[src/rtl/fp_share_pkg.sv]
// Shared definitions for the fp16 adder sharing block.
// Holds the default parameters, fp16 constants and the shadow-stage record.
// The shadow record follows each operation through the core.
// Its tag field is sized for the largest supported requester count (8).
package fp_share_pkg;

  localparam int NREQ_DEF = 4;
  localparam int DW_DEF   = 16;
  localparam int LAT_DEF  = 2;

  // Widest owner tag, enough for up to 8 requesters.
  localparam int TAG_W = 3;

  localparam logic [15:0] FP16_ZERO  = 16'h0000;
  localparam logic [15:0] FP16_ONE   = 16'h3C00;
  localparam logic [15:0] FP16_TWO   = 16'h4000;
  localparam logic [15:0] FP16_THREE = 16'h4200;

  typedef struct packed {
    logic             v;
    logic [TAG_W-1:0] tag;
  } shadow_t;

endpackage

[src/rtl/hadd_share_arbiter_rr.sv]
// Purely combinational round-robin arbiter.
// The search for a winner starts at i_ptr and wraps around.
// The pointer register is held in the parent.
//   i_req    : request vector
//   i_en     : when 0, no grant is produced
//   i_ptr    : index where the circular search starts
//   o_grant  : one-hot grant
//   o_winner : binary index of the granted requester
//   o_any    : 1 when some requester is granted
module rr_arbiter
  import fp_share_pkg::*;
#(
  parameter  int NREQ = NREQ_DEF,
  localparam int IDW  = $clog2(NREQ)
) (
  input  logic [NREQ-1:0] i_req,
  input  logic            i_en,
  input  logic [IDW-1:0]  i_ptr,
  output logic [NREQ-1:0] o_grant,
  output logic [IDW-1:0]  o_winner,
  output logic            o_any
);

  localparam logic [IDW:0] NREQ_W = (IDW + 1)'(NREQ);

  logic [2*NREQ-1:0] w_req2;
  logic [NREQ-1:0]   w_rot;
  logic [IDW:0]      w_sum;

  // Rotate the requests so that position 0 is the requester at i_ptr.
  assign w_req2 = {i_req, i_req};
  assign w_rot  = NREQ'(w_req2 >> i_ptr);

  always_comb begin
    o_any    = 1'b0;
    o_winner = '0;
    o_grant  = '0;
    w_sum    = '0;
    if (i_en) begin
      // Scan from the far end down, so the last hit is the one closest to i_ptr.
      for (int j = NREQ - 1; j >= 0; j--) begin
        if (w_rot[j]) begin
          w_sum = {1'b0, i_ptr} + (IDW + 1)'(j);
          o_any = 1'b1;
        end
      end
      if (w_sum >= NREQ_W) w_sum = w_sum - NREQ_W;
      o_winner = w_sum[IDW-1:0];
      for (int i = 0; i < NREQ; i++)
        o_grant[i] = o_any && (o_winner == IDW'(i));
    end
  end

endmodule

[src/rtl/hadd_share_arbiter.sv]
// Shares one pipelined fp16 adder core among NREQ requesters.
// Operations are issued round-robin.
// A shadow pipeline of {valid, owner} follows each operation through the core.
// Each result is returned to the requester that issued it.
// If that owner is not ready, the core is frozen through its clock enable.
//   aclk, areset          : clock, async active-high reset
//   req_valid/req_ready   : per-requester request handshake
//   req_a/req_b           : packed operands, requester i at [i*DW +: DW]
//   rsp_valid/rsp_ready   : per-requester response handshake (rsp_valid one-hot)
//   rsp_data              : result broadcast to all requesters
//   core_aclken           : clock enable to the core
//   core_a/core_b         : operands to the core
//   core_result           : result from the core
module hadd_share_arbiter
  import fp_share_pkg::*;
#(
  parameter int NREQ = NREQ_DEF,
  parameter int DW   = DW_DEF,
  parameter int LAT  = LAT_DEF
) (
  input  logic             aclk,
  input  logic             areset,
  input  logic [NREQ-1:0]  req_valid,
  input  logic [NREQ*DW-1:0] req_a,
  input  logic [NREQ*DW-1:0] req_b,
  output logic [NREQ-1:0]  req_ready,
  output logic [NREQ-1:0]  rsp_valid,
  output logic [DW-1:0]    rsp_data,
  input  logic [NREQ-1:0]  rsp_ready,
  output logic             core_aclken,
  output logic [DW-1:0]    core_a,
  output logic [DW-1:0]    core_b,
  input  logic [DW-1:0]    core_result
);

  localparam int IDW = $clog2(NREQ);

  shadow_t        r_shadow [LAT];
  logic [IDW-1:0] r_ptr;

  logic [NREQ-1:0] w_grant;
  logic [IDW-1:0]  w_winner;
  logic [IDW-1:0]  w_ptr_nxt;
  logic            w_issue;
  logic            w_stall;
  logic            w_en;

  // The output stage is decoded from registered state only, so req_valid has no path to rsp_valid.
  always_comb begin
    rsp_valid = '0;
    for (int i = 0; i < NREQ; i++)
      rsp_valid[i] = r_shadow[LAT-1].v && (r_shadow[LAT-1].tag == TAG_W'(i));
  end

  assign rsp_data = core_result;

  // rsp_valid is one-hot, so this selects exactly the owner's ready.
  assign w_stall     = |(rsp_valid & ~rsp_ready);
  assign w_en        = ~w_stall & ~areset;
  assign core_aclken = w_en;

  rr_arbiter #(.NREQ(NREQ)) u_rr (
    .i_req    (req_valid),
    .i_en     (w_en),
    .i_ptr    (r_ptr),
    .o_grant  (w_grant),
    .o_winner (w_winner),
    .o_any    (w_issue)
  );

  assign req_ready = w_grant;
  assign w_ptr_nxt = (w_winner == IDW'(NREQ - 1)) ? '0 : w_winner + IDW'(1);

  always_comb begin
    core_a = '0;
    core_b = '0;
    for (int i = 0; i < NREQ; i++) begin
      if (w_grant[i]) begin
        core_a = req_a[i*DW +: DW];
        core_b = req_b[i*DW +: DW];
      end
    end
  end

  // The shadow shifts only on enabled edges, so it stays aligned with the core stages.
  always_ff @(posedge aclk or posedge areset) begin
    if (areset) begin
      for (int s = 0; s < LAT; s++) r_shadow[s] <= '0;
      r_ptr <= '0;
    end else if (w_en) begin
      r_shadow[0].v   <= w_issue;
      r_shadow[0].tag <= TAG_W'(w_winner);
      for (int s = 1; s < LAT; s++) r_shadow[s] <= r_shadow[s-1];
      if (w_issue) r_ptr <= w_ptr_nxt;
    end
  end

endmodule
[config.mk]
export PLATFORM = asap7
export DESIGN_NAME = hadd_share_arbiter
export DESIGN_NICKNAME = d
export VERILOG_FILES = /design/src/rtl/fp_share_pkg.sv /design/src/rtl/hadd_share_arbiter_rr.sv /design/src/rtl/hadd_share_arbiter.sv
export SDC_FILE = /design/constraint.sdc
export NUM_CORES = 1
export LEC_CHECK = 0
export BUFFER_PORTS_ARGS = -buffer_cell BUFx2_ASAP7_75t_R
export CORE_ASPECT_RATIO = 0.7
export CORE_MARGIN = 1.2
export CORE_UTILIZATION = 40
export CORNER = TC
export DETAILED_ROUTE_END_ITERATION = 16
export PLACE_DENSITY = 0.78
export SETUP_SLACK_MARGIN = 15.0
export SLEW_MARGIN = 10
export SYNTH_ARGS = -nofsm -noshare
export SYNTH_HDL_FRONTEND = slang
export SYNTH_SLANG_ARGS = --single-unit
[constraint.sdc]
# times in ps, capacitances in fF
create_clock -name aclk -period 785 [get_ports aclk]
set_input_delay 157 -clock aclk [delete_from_list [all_inputs] [get_ports aclk]]
set_output_delay 157 -clock aclk [all_outputs]
set_load 3 [all_outputs]
# After elaboration in Yosys (flattened, before gate mapping)

Cells that the tools add are included.

Bits in registers: 8
Bits of input ports: 154
Output and inout port bits: 57
Word-level logic and storage cells: 60

Add/sub/neg operators: 5
Order comparisons: 1
Equality and inequality tests: 7
Shift-type cells: 1
Mux-type cells: 24
Bitwise operators: 5
Reduce and logical (&&, ||, !) cells: 12

Operators with widths:

| cell                                                                  | number |
|---|---|
| 16-bit two-way mux                                                    | 8 |
| 3-bit two-way mux                                                     | 5 |
| 2-bit equality test, second input constant                            | 5 |
| 1-bit logical AND                                                     | 8 |
| 2-bit two-way mux                                                     | 4 |
| 8-bit by 2-bit >> shifter with 4-bit output                           | 1 |
| 2-bit by 2-bit adder with 3-bit output, second input constant         | 2 |
| 1-bit two-way mux                                                     | 6 |
| 4-bit AND                                                             | 1 |
| 2-bit by 1-bit equality test with 1-bit output, second input constant | 2 |
| 4-bit two-way mux                                                     | 1 |
| 4-bit inverter                                                        | 1 |
| 4-bit OR reduction                                                    | 1 |
| 2-bit by 1-bit adder with 3-bit output, second input constant         | 1 |
| 3-bit greater-or-equal comparator, second input constant              | 1 |
| 3-bit logical NOT                                                     | 1 |
| 2-bit by 1-bit adder with 2-bit output, second input constant         | 1 |
| 2-bit logical NOT                                                     | 1 |
| 1-bit inverter                                                        | 2 |
| 2-bit AND reduction                                                   | 1 |
| 2-bit by 1-bit subtractor with 2-bit output, second input constant    | 1 |
| 1-bit AND                                                             | 1 |

# Longest topological paths before layout

Gate-level depths: netlist of run 1.

Depth in word-level cells: 17
Gate-level depth with buffers: 8
Mapped depth without buffers: 5

# Modules after synthesis

Synthesis of run 1 repeated with hierarchy kept, for this count alone.

Cells, all modules: 210
Area total of the unflattened synthesis: 23.022 um^2

Modules (own cells, without submodules):

| module             | instances | cells an instance | area an instance (um^2) | seq. area each (um^2) |
|---|---|---|---|---|
| hadd_share_arbiter | 1         | 184               | 20.864                  | 3.033 |
| rr_arbiter         | 1         | 26                | 2.158                   | 0.000 |

# Worst setup path before layout of run 1

Ideal clock, no wire load.

Kind: input to output
Start point: in req_valid[1]
End point: out core_a[10]
Arrival time: 378.3 ps
Data required time: 628.0 ps
Path slack: 249.7 ps
Stages: 8
Buffers on the path: 3
Cells stage by stage: BUFx2 -> INVx1 -> OR3x1 -> BUFx3 -> AND3x1 -> AND4x1 -> BUFx3 -> AO221x1

Elaborated cells between the ends (all ways): 28
Classes of those cells: add/sub (1); order compare (1); eq/ne (3); shift (1); mux (17); reduce/logical (5)

RTL lines:

| what                                                                                             | line                        | RTL |
|---|---|---|
| from (decl)                                                                                      | hadd_share_arbiter.sv:23    | `input logic [NREQ-1:0] req_valid,` |
| 8-bit by 2-bit >> shifter with 4-bit output (*)                                                  | hadd_share_arbiter_rr.sv:32 | `assign w_rot = NREQ'(w_req2 >> i_ptr);` |
| 3-bit two-way mux (4 in a row)                                                                   | hadd_share_arbiter_rr.sv:42 | `if (w_rot[j]) begin` |
| 3-bit two-way mux                                                                                | hadd_share_arbiter_rr.sv:39 | `if (i_en) begin` |
| 3-bit greater-or-equal comparator or 2-bit by 1-bit subtractor with 2-bit output (tied branches) | hadd_share_arbiter_rr.sv:47 | `if (w_sum >= NREQ_W) w_sum = w_sum - NREQ_W;` |
| 2-bit two-way mux                                                                                | hadd_share_arbiter_rr.sv:47 |  |
| 2-bit two-way mux                                                                                | hadd_share_arbiter_rr.sv:39 |  |
| 2-bit equality test                                                                              | hadd_share_arbiter_rr.sv:50 | `o_grant[i] = o_any && (o_winner == IDW'(i));` |
| 1-bit logical AND (*)                                                                            | hadd_share_arbiter_rr.sv:50 |  |
| 4-bit two-way mux (*)                                                                            | hadd_share_arbiter_rr.sv:39 |  |
| net req_ready[3]                                                                                 | hadd_share_arbiter.sv:26    | `output logic [NREQ-1:0] req_ready,` |
| 16-bit two-way mux (*)                                                                           | hadd_share_arbiter.sv:78    | `if (w_grant[i]) begin` |
| to (decl)                                                                                        | hadd_share_arbiter.sv:31    | `output logic [DW-1:0] core_a,` |

The timed path passes the listed nets; every way through them passes the cells marked *. The select of a mux whose other input is x is not followed.

# Worst setup path after layout of run 1

Start point: in req_valid[2]
End point: out core_b[14]

Word-level cells in the longest chain between the ends: 16
Elaborated cells between the ends (all ways): 28
Classes of those cells: add/sub (1); order compare (1); eq/ne (3); shift (1); mux (17); reduce/logical (5)

RTL lines:

| what                                                                                             | line                        | RTL |
|---|---|---|
| 8-bit by 2-bit >> shifter with 4-bit output (*)                                                  | hadd_share_arbiter_rr.sv:32 |  |
| 3-bit two-way mux (4 in a row)                                                                   | hadd_share_arbiter_rr.sv:42 |  |
| 3-bit two-way mux                                                                                | hadd_share_arbiter_rr.sv:39 |  |
| 3-bit greater-or-equal comparator or 2-bit by 1-bit subtractor with 2-bit output (tied branches) | hadd_share_arbiter_rr.sv:47 |  |
| 2-bit two-way mux                                                                                | hadd_share_arbiter_rr.sv:47 |  |
| 2-bit two-way mux                                                                                | hadd_share_arbiter_rr.sv:39 |  |
| 2-bit logical NOT                                                                                | hadd_share_arbiter_rr.sv:50 |  |
| 1-bit logical AND                                                                                | hadd_share_arbiter_rr.sv:50 |  |
| 4-bit two-way mux (*)                                                                            | hadd_share_arbiter_rr.sv:39 |  |
| 16-bit two-way mux (3 in a row)                                                                  | hadd_share_arbiter.sv:78    |  |
| 16-bit two-way mux (*)                                                                           | hadd_share_arbiter.sv:78    |  |
| to (decl)                                                                                        | hadd_share_arbiter.sv:32    | `output logic [DW-1:0] core_b,` |

Mark *: on every way between the ends. The rest lies on a longest branch, timed or not. The select of a mux whose other input is x is not followed.

==> flow_metrics.py, run 1 <==
metrics = {
    "clocking": {
        "cts.path.max_buffers": 2,
        "clk_pin_slew_ps": 13,
        "postCtsSetupBuffers": 0,
        "cts-buffers-inserted": 3,
        "cts_hold_buf": 0,
        "cts_tree": "done",
        "clock_sinks": 8,
        "htree_num_levels": 1,
        "clkLatencyLatePin_ps": 46,
        "cts_root_buffer": "BUFx4",
        "postCtsResizedCells": 0,
    },
    "floorplanning": {
        "fp.coreArea_um2": 79.5,
        "chipWidth_um": 13.4,
        "io-pin-count": 211,
        "initial_core_util_pct": 42.4,
        "rows": 27,
        "die_area_um2": 135,
        "die_h_um": 10.1,
    },
    "placed_design": {
        "gp_congestion": 0.556,
        "portBuffers": 178,
        "dp_cells": 437,
        "place_ws_ps": 112,
        "placed_area_um2": 44.7,
        "hpwl_um": 922,
    },
    "synthesis": {
        "synth_cells": 251,
        "async_flop_share_pct": 100,
        "seq_area_frac_synth_pct": 9.00,
        "yosys_warnings": 1,
        "syn_area_um2": 33.7,
        "synth.distinct_cells": 27,
        "synth_top_area_share_pct": 27.7,
        "ys_ff_latch": 8,
        "ys.flop_type": "DFFASRHQNx1",
        "synth_area_leaders": "AO221x1 (28%), AO31x2 (22%), BUFx2 (12%), AND5x1 (11%), DFFASRHQNx1 (9.0%)",
        "syn_area_per_cell_um2": 0.134,
        "synth_top_area_cell": "AO221x1",
    },
    "global_routing": {
        "grtUsageTotal_pct": 9.99,
        "grt_pass1_vias": 3392,
        "grt-ovfl-total": 0,
        "grt_pass1_wl_um": 1760,
        "grt_max_degree": 48,
    },
    "drt": {
        "routedLengthm2_um": 430,
        "via_per_inst": 8.41,
        "detail_route.iter0.violations": 173,
        "route.m4.wl_um": 180,
        "drcViolationCount": 0,
        "wl_per_cell_um": 2.71,
        "drt-total-wl_um": 1190,
        "postRouteAntennaNets": 0,
        "wl_m3_um": 456,
        "vias": 3700,
        "firstDrtPassIters": 4,
    },
    "run": {
        "drv_cap": 0,
    },
    "timing": {
        "hold_viol": 0,
        "post-route-min-period_ps": 677,
        "fin_setup_tns_ps": 0,
        "tightest_slew_ps": 222,
        "fin_worst_skew_ps": 1.15,
        "fmax_ghz": 1.48,
        "fin_crit_sh_pct": 86.2,
        "slew_headroom_pct": 30.5,
        "rsz0062_at_grt": "no",
        "maxSlewViolCount": 0,
        "finalWorstSetupSlack_ps": 108,
        "setup_viol": 0,
    },
    "setup_path": {
        "regToRegSetupSlack_ps": 444,
        "ff2ff_path_depth": 6,
        "cp.arrival_ps": 520,
        "start_kind": "input pin",
        "end_kind": "primary output",
        "critical_path_class": "in -> out",
        "crit_fanout": 33,
        "required_ps": 628,
    },
    "min_path": {
        "hold_depth": 1,
        "min_path_type": "reg -> reg",
    },
    "layout": {
        "design_area_um2": 45.0,
        "layout.cells.non_filler": 440,
        "final_common_cell": "BUFx2",
        "layout-area-overhead-vs-synth_pct": 33.5,
        "multi_input_area_um2": 25.6,
        "drive_gt1_share_pct": 60.4,
        "fill_cells": 414,
        "antennaDiodeCount": 0,
        "regArea_um2": 3.03,
        "finalNetCount": 542,
        "layout_common_cells": "BUFx2 (178), AO221x1 (64), AO31x2 (32), AND5x1 (32), INVx1 (9)",
    },
    "power": {
        "leakage_uw": 0.0324,
        "finalPower_uw": 250,
        "power.density_nw_per_um2": 5570,
        "ir_worst_vdd_v": 0.00192,
    },
    "run_status": {
        "outcome": "completed",
    },
}
==> worst max-delay path: stages <==
cell and delay, ps:
BUFx2 22, INVx1 17, AO211x2 69, AO22x2 43
AND4x1 118, AO221x1 56, BUFx2 25
==> cell type report <==
type / count / area share, %
tie: 8 / 0.778
tap: 54 / 3.50
clock buffer: 3 / 0.681
inverter: 10 / 1.01
sequential: 8 / 6.74
multi-input combinational: 171 / 56.9
timing repair buffer: 186 / 30.4
==> cell usage after synthesis (4+ instances only) <==
cell type and count:
AO221x1 64, BUFx2 54, AND5x1 32, AO31x2 32, INVx1 9, DFFASRHQNx1 8, AND3x1 6, BUFx3 6
AND4x1 5, NAND2x1 4, OA21x2 4, OR4x1 4
==> through the flow <==
step                      hold slack, ps  utilization [%]
after global routing                61.4             56.5
after floorplan                     57.3                -
final                               58.9             56.5
after CTS                           59.4             56.5
after detailed placement            59.6             56.2
after global placement              58.7             56.2
==> cell families after synthesis <==
logic type,synth area share (%)
and+or+nand+nor,17.4
AOI/OAI and AO/OA,58.0
xor gates and xnor gates,0.476
DFF,9.00
other,0.130
buffers and inverters,14.9
==> layer usage <==
metal	global-route usage, %	share of wire [%]	vias up
M3	16.5	38	380
M5	5.08	10	12
M4	3.33	15	123
M2	24.1	36	1832
M6	0.285	0.25	0
M1	-	-	1353
M7	0	0	-
==> final timing paths <==
kind,start,end
min in group asynchronous,areset,r_shadow[7]
worst min register to register,r_shadow[7],r_shadow[7]
max in group asynchronous,areset,r_ptr[1]
worst max-delay path,req_valid[2],core_b[14]
worst min-delay path,r_shadow[7],r_shadow[7]
worst max register to register,r_shadow[0],r_shadow[5]
==> state kept, by name, summed over array words and instances (netlist names) <==
register  flops
r_ptr         2
r_shadow      6
==> power breakdown <==
part           internal (µW)  switching (µW)  total (µW)
logic                   95.1             115         210
clock network           6.83            4.04        10.9
registers               21.3            7.63        29.0
total                    123             127         250
Note: power is estimated with default switching activity, not from simulation.
==> run 2, diff against run 1 <==
- CAP_MARGIN: unset -> 20
- CORE_MARGIN: 1.2 -> 2
- CTS_BUF_LIST: unset -> BUFx8_ASAP7_75t_R BUFx16f_ASAP7_75t_R
==> flow_metrics.py, run 2 (synthesis gave the netlist of run 1 again) <==
metrics = {
    "run_status": {
        "outcome": "completed",
    },
    "setup_path": {
        "cp.arrival_ps": 503,
        "regToRegSetupSlack_ps": 449,
        "critical_path_class": "in -> out",
        "start_kind": "input pin",
        "required_ps": 628,
        "crit_fanout": 49,
        "end_kind": "primary output",
    },
    "layout": {
        "layout.cells.non_filler": 441,
        "antennaDiodeCount": 0,
        "reg.largest.list": "r_shadow (6), r_ptr (2)",
        "largest_register": "r_shadow",
        "layout_common_cells": "BUFx2 (178), AO221x1 (64), AO31x2 (32), AND5x1 (32), INVx1 (9)",
        "layout-area-overhead-vs-synth_pct": 34.6,
        "drive_gt1_share_pct": 60.5,
        "design_area_um2": 45.3,
        "fill_cells": 408,
        "finalNetCount": 543,
        "largest_reg_flops": 6,
        "final_common_cell": "BUFx2",
    },
    "power": {
        "leakage_uw": 0.0331,
        "power.density_nw_per_um2": 5700,
        "ir_worst_vdd_v": 0.00166,
    },
    "timing": {
        "hold_slack_ps": 59.4,
        "hold_viol": 0,
        "fin_worst_skew_ps": 0.850,
        "setup_viol": 0,
        "rsz0062_at_grt": "no",
        "fin_setup_tns_ps": 0,
        "tightest_slew_ps": 228,
        "maxSlewViolCount": 0,
        "finalWorstSetupSlack_ps": 125,
        "post-route-min-period_ps": 660,
        "slew_headroom_pct": 28.6,
        "fmax_ghz": 1.52,
        "fin_crit_sh_pct": 84.0,
    },
    "drt": {
        "drcViolationCount": 0,
        "routedLengthm2_um": 471,
        "maxUsedRoutingLayer": "M6",
        "drt-total-wl_um": 1320,
        "detail_route.iter0.violations": 225,
        "via_per_inst": 8.63,
        "firstDrtPassIters": 5,
        "postRouteAntennaNets": 0,
        "vias": 3804,
        "route.m4.wl_um": 214,
        "wl_m3_um": 501,
        "wl_per_cell_um": 3.00,
    },
    "placed_design": {
        "hpwl_um": 1060,
        "portBuffers": 178,
        "placed_area_um2": 44.8,
        "dp_cells": 438,
        "gp_congestion": 0.549,
        "place_ws_ps": 130,
    },
    "clocking": {
        "cts.path.max_buffers": 2,
        "clkLatencyLatePin_ps": 42,
        "cts_hold_buf": 0,
        "cts_tree": "done",
        "clock_sinks": 8,
        "postCtsSetupBuffers": 0,
        "cts-buffers-inserted": 3,
        "clk_pin_slew_ps": 10,
        "postCtsResizedCells": 0,
        "cts_root_buffer": "BUFx8",
        "htree_num_levels": 1,
    },
    "global_routing": {
        "grtUsageTotal_pct": 8.53,
        "grt_pass1_wl_um": 1970,
        "grt_pass1_vias": 3373,
        "grt-ovfl-total": 0,
        "grt_max_degree": 50,
    },
    "min_path": {
        "min_path_type": "reg -> reg",
    },
    "floorplanning": {
        "die_area_um2": 175,
        "initial_core_util_pct": 42.4,
        "rows": 27,
        "io-pin-count": 211,
        "chipWidth_um": 15.0,
        "fp.coreArea_um2": 79.5,
        "die_h_um": 11.7,
    },
    "run": {
        "drv_cap": 0,
    },
}
==> run 2: worst max-delay path: stages <==
cell and delay [ps]:
BUFx2 15, INVx1 36, AND4x1 45, BUFx6f 40
AND4x1 114, AO221x1 55, BUFx2 25
==> run 2: where the power goes <==
| group | switching (µW) | internal (µW) |
|---|---|---|
| clock | 4.53 | 12.9 |
| combinational | 113 | 96.0 |
| sequential | 10.8 | 21.4 |
| total | 128 | 130 |
==> run 2: stage by stage <==
stage	total power, µW	utilization (%)
floorplan	198	-
global placement	238	56.3
detailed placement	241	56.3
CTS	259	57.0
global route	269	57.0
finish	258	57.0
==> run 2: routing by layer <==
metal | vias up | GRT usage (%)
M3 | 422 | 13.8
M5 | 10 | 4.74
M6 | 0 | 0.279
M1 | 1355 | -
M4 | 116 | 3.98
M2 | 1901 | 19.4
M7 | - | 0
==> run 2: worst paths after layout <==
kind / startpoint / endpoint / depth (start not counted)
max: areset / core_a[12] / 7
min: r_shadow[4] / r_shadow[4] / 1
max reg2reg: r_ptr[1] / r_ptr[1] / 5
min reg2reg: r_shadow[4] / r_shadow[4] / 1
max in group asynchronous: areset / r_shadow[5] / 2
min in group asynchronous: areset / r_ptr[0] / 2
==> run 2: final cells by class <==
type,count,area [µm²],share of cell area [%]
clock buffers,3,0.525,1.16
flip-flops and latches,8,3.03,6.69
well taps,54,1.57,3.47
multi-input cells,171,25.6,56.4
inverters,10,0.452,0.997
tie cells,8,0.350,0.772
repair buffers,187,13.8,30.5
==> run 3, diff against run 2 <==
- CORE_UTILIZATION: 40 -> 38
- PLACE_DENSITY: 0.78 -> 0.77
- clock period: 785 -> 565 ps (I/O delays scaled with it)
==> flow_metrics.py, run 3 (synthesis gave the netlist of run 1 again) <==
metrics = {
    "drt": {
        "postRouteAntennaNets": 0,
        "via_per_inst": 8.27,
        "drt-total-wl_um": 1300,
        "route.m4.wl_um": 269,
        "wl_per_cell_um": 2.91,
        "drcViolationCount": 0,
        "wl_m3_um": 476,
        "routedLengthm2_um": 402,
        "vias": 3705,
        "firstDrtPassIters": 4,
        "detail_route.iter0.violations": 278,
    },
    "power": {
        "p_comb_share_pct": 81.1,
        "power.share.sequential_pct": 12.4,
        "power.density_nw_per_um2": 7860,
        "swShare_pct": 48.9,
        "p_int_uw": 184,
        "leakage_uw": 0.0340,
        "power_switching_uw": 176,
        "ir_worst_vdd_v": 0.00257,
        "power_frac_clock_pct": 6.5,
    },
    "setup_path": {
        "reg2reg_from": "r_shadow[0]",
        "crit_fanout": 22,
        "end_kind": "primary output",
        "startpoint": "r_ptr[1]",
        "required_ps": 452,
        "critical_path_class": "reg -> out",
        "start_kind": "flop",
        "cp.arrival_ps": 414,
    },
    "clocking": {
        "cts_tree": "done",
        "cts_root_buffer": "BUFx8",
        "cts-buffers-inserted": 3,
        "cts.path.max_buffers": 2,
        "clk_pin_slew_ps": 10,
        "postCtsSetupBuffers": 0,
        "htree_num_levels": 1,
        "cts_hold_buf": 0,
        "clock_sinks": 8,
        "postCtsResizedCells": 0,
        "clkLatencyLatePin_ps": 41,
    },
    "timing": {
        "post-route-min-period_ps": 527,
        "fin_worst_skew_ps": 0.619,
        "slew_headroom_pct": 60.0,
        "rsz0062_at_grt": "no",
        "tightest_slew_ps": 128,
        "fin_setup_tns_ps": 0,
        "fmax_ghz": 1.90,
        "setup_viol": 0,
        "maxSlewViolCount": 0,
        "fin_crit_sh_pct": 93.4,
        "hold_viol": 0,
    },
    "floorplanning": {
        "io-pin-count": 211,
        "die_area_um2": 181,
        "rows": 28,
        "fp.coreArea_um2": 84.5,
        "chipWidth_um": 15.3,
        "die_h_um": 11.9,
        "initial_core_util_pct": 39.9,
    },
    "run": {
        "drv_cap": 0,
    },
    "layout": {
        "reg.largest.list": "r_shadow (6), r_ptr (2)",
        "drive_gt1_share_pct": 61.0,
        "largest_reg_flops": 6,
        "final_util_pct": 54.3,
        "layout_common_cells": "BUFx2 (178), AO221x1 (64), AO31x2 (32), AND5x1 (32), BUFx3 (12)",
        "layout-area-overhead-vs-synth_pct": 36.2,
        "finalNetCount": 548,
        "antennaDiodeCount": 0,
        "final_common_cell": "BUFx2",
        "largest_register": "r_shadow",
        "fill_cells": 449,
    },
    "placed_design": {
        "portBuffers": 178,
        "gp_congestion": 0.558,
        "hpwl_um": 1070,
    },
    "global_routing": {
        "grt_pass1_vias": 3363,
        "grtUsageTotal_pct": 8.06,
        "grt_pass1_wl_um": 1890,
        "grt_max_degree": 48,
        "grt-ovfl-total": 0,
    },
    "min_path": {
        "min_path_type": "reg -> reg",
        "worstHoldStart": "r_shadow[7]",
    },
    "run_status": {
        "outcome": "completed",
    },
}
run 3: changes by cell type in the layout (fill, tap and decap cells not counted), sizes merged:
cell	delta
BUF	+5
run 3: final cells by class:
type                            count  area (µm²)  share of cell area, %
Timing Repair Buffer              192        14.3                   31.2
Sequential cell                     8        3.03                   6.61
Clock buffer                        3       0.525                   1.14
Multi-Input combinational cell    171        25.6                   55.7
Inverter                           10       0.452                  0.985
Tie cell                            8       0.350                  0.763
Tap cell                           56        1.63                   3.56
run 3: worst paths after layout:
check | to | slack [ps] | depth (start not counted)
setup / recovery | core_b[15] | 38 | 6
hold / removal | r_shadow[7] | 59 | 1
setup reg to reg | r_ptr[1] | 227 | 6
hold reg to reg | r_shadow[7] | 59 | 1
max in group asynchronous | r_shadow[4] | 463 | 2
min in group asynchronous | r_shadow[1] | 87 | 2
run 3: power groups by stage:
stage                     clock, µW  sequential [µW]  combinational (µW)
after floorplan                   0             37.1                 238
after global placement            0             44.6                 292
after detailed placement          0             45.0                 294
after CTS                      23.6             44.6                 294
after global routing           24.5             45.8                 306
final                          23.4             44.8                 293
run 3: worst max-delay path: stages, from the launching register on:
cell and delay, ps:
DFFASRHQNx1 109, BUFx3 54, AO22x2 37, AND4x1 68
BUFx6f 40, AO221x1 31, BUFx2 24
run 3: layer usage:
layer  part of all wire (%)  vias up  GRT usage [%]
M1                        -     1365              -
M4                       21      116           4.72
M7                        0        -              0
M2                       31     1767           17.0
M3                       37      437           13.2
M6                     0.46        0          0.479
M5                       11       20           4.82
run 3: stage by stage:
step                hold slack (ps)  setup WS (ps)  std cells  instance area, µm²  total power [µW]
floorplan                      57.3            118        258                34.0               275
global placement               59.4           71.1        445                45.4               336
detailed placement             59.3           68.8        445                45.4               339
CTS                            59.1           41.1        448                45.9               362
global route                   59.4           24.3        448                45.9               376
finish                         59.0           37.5        448                45.9               361
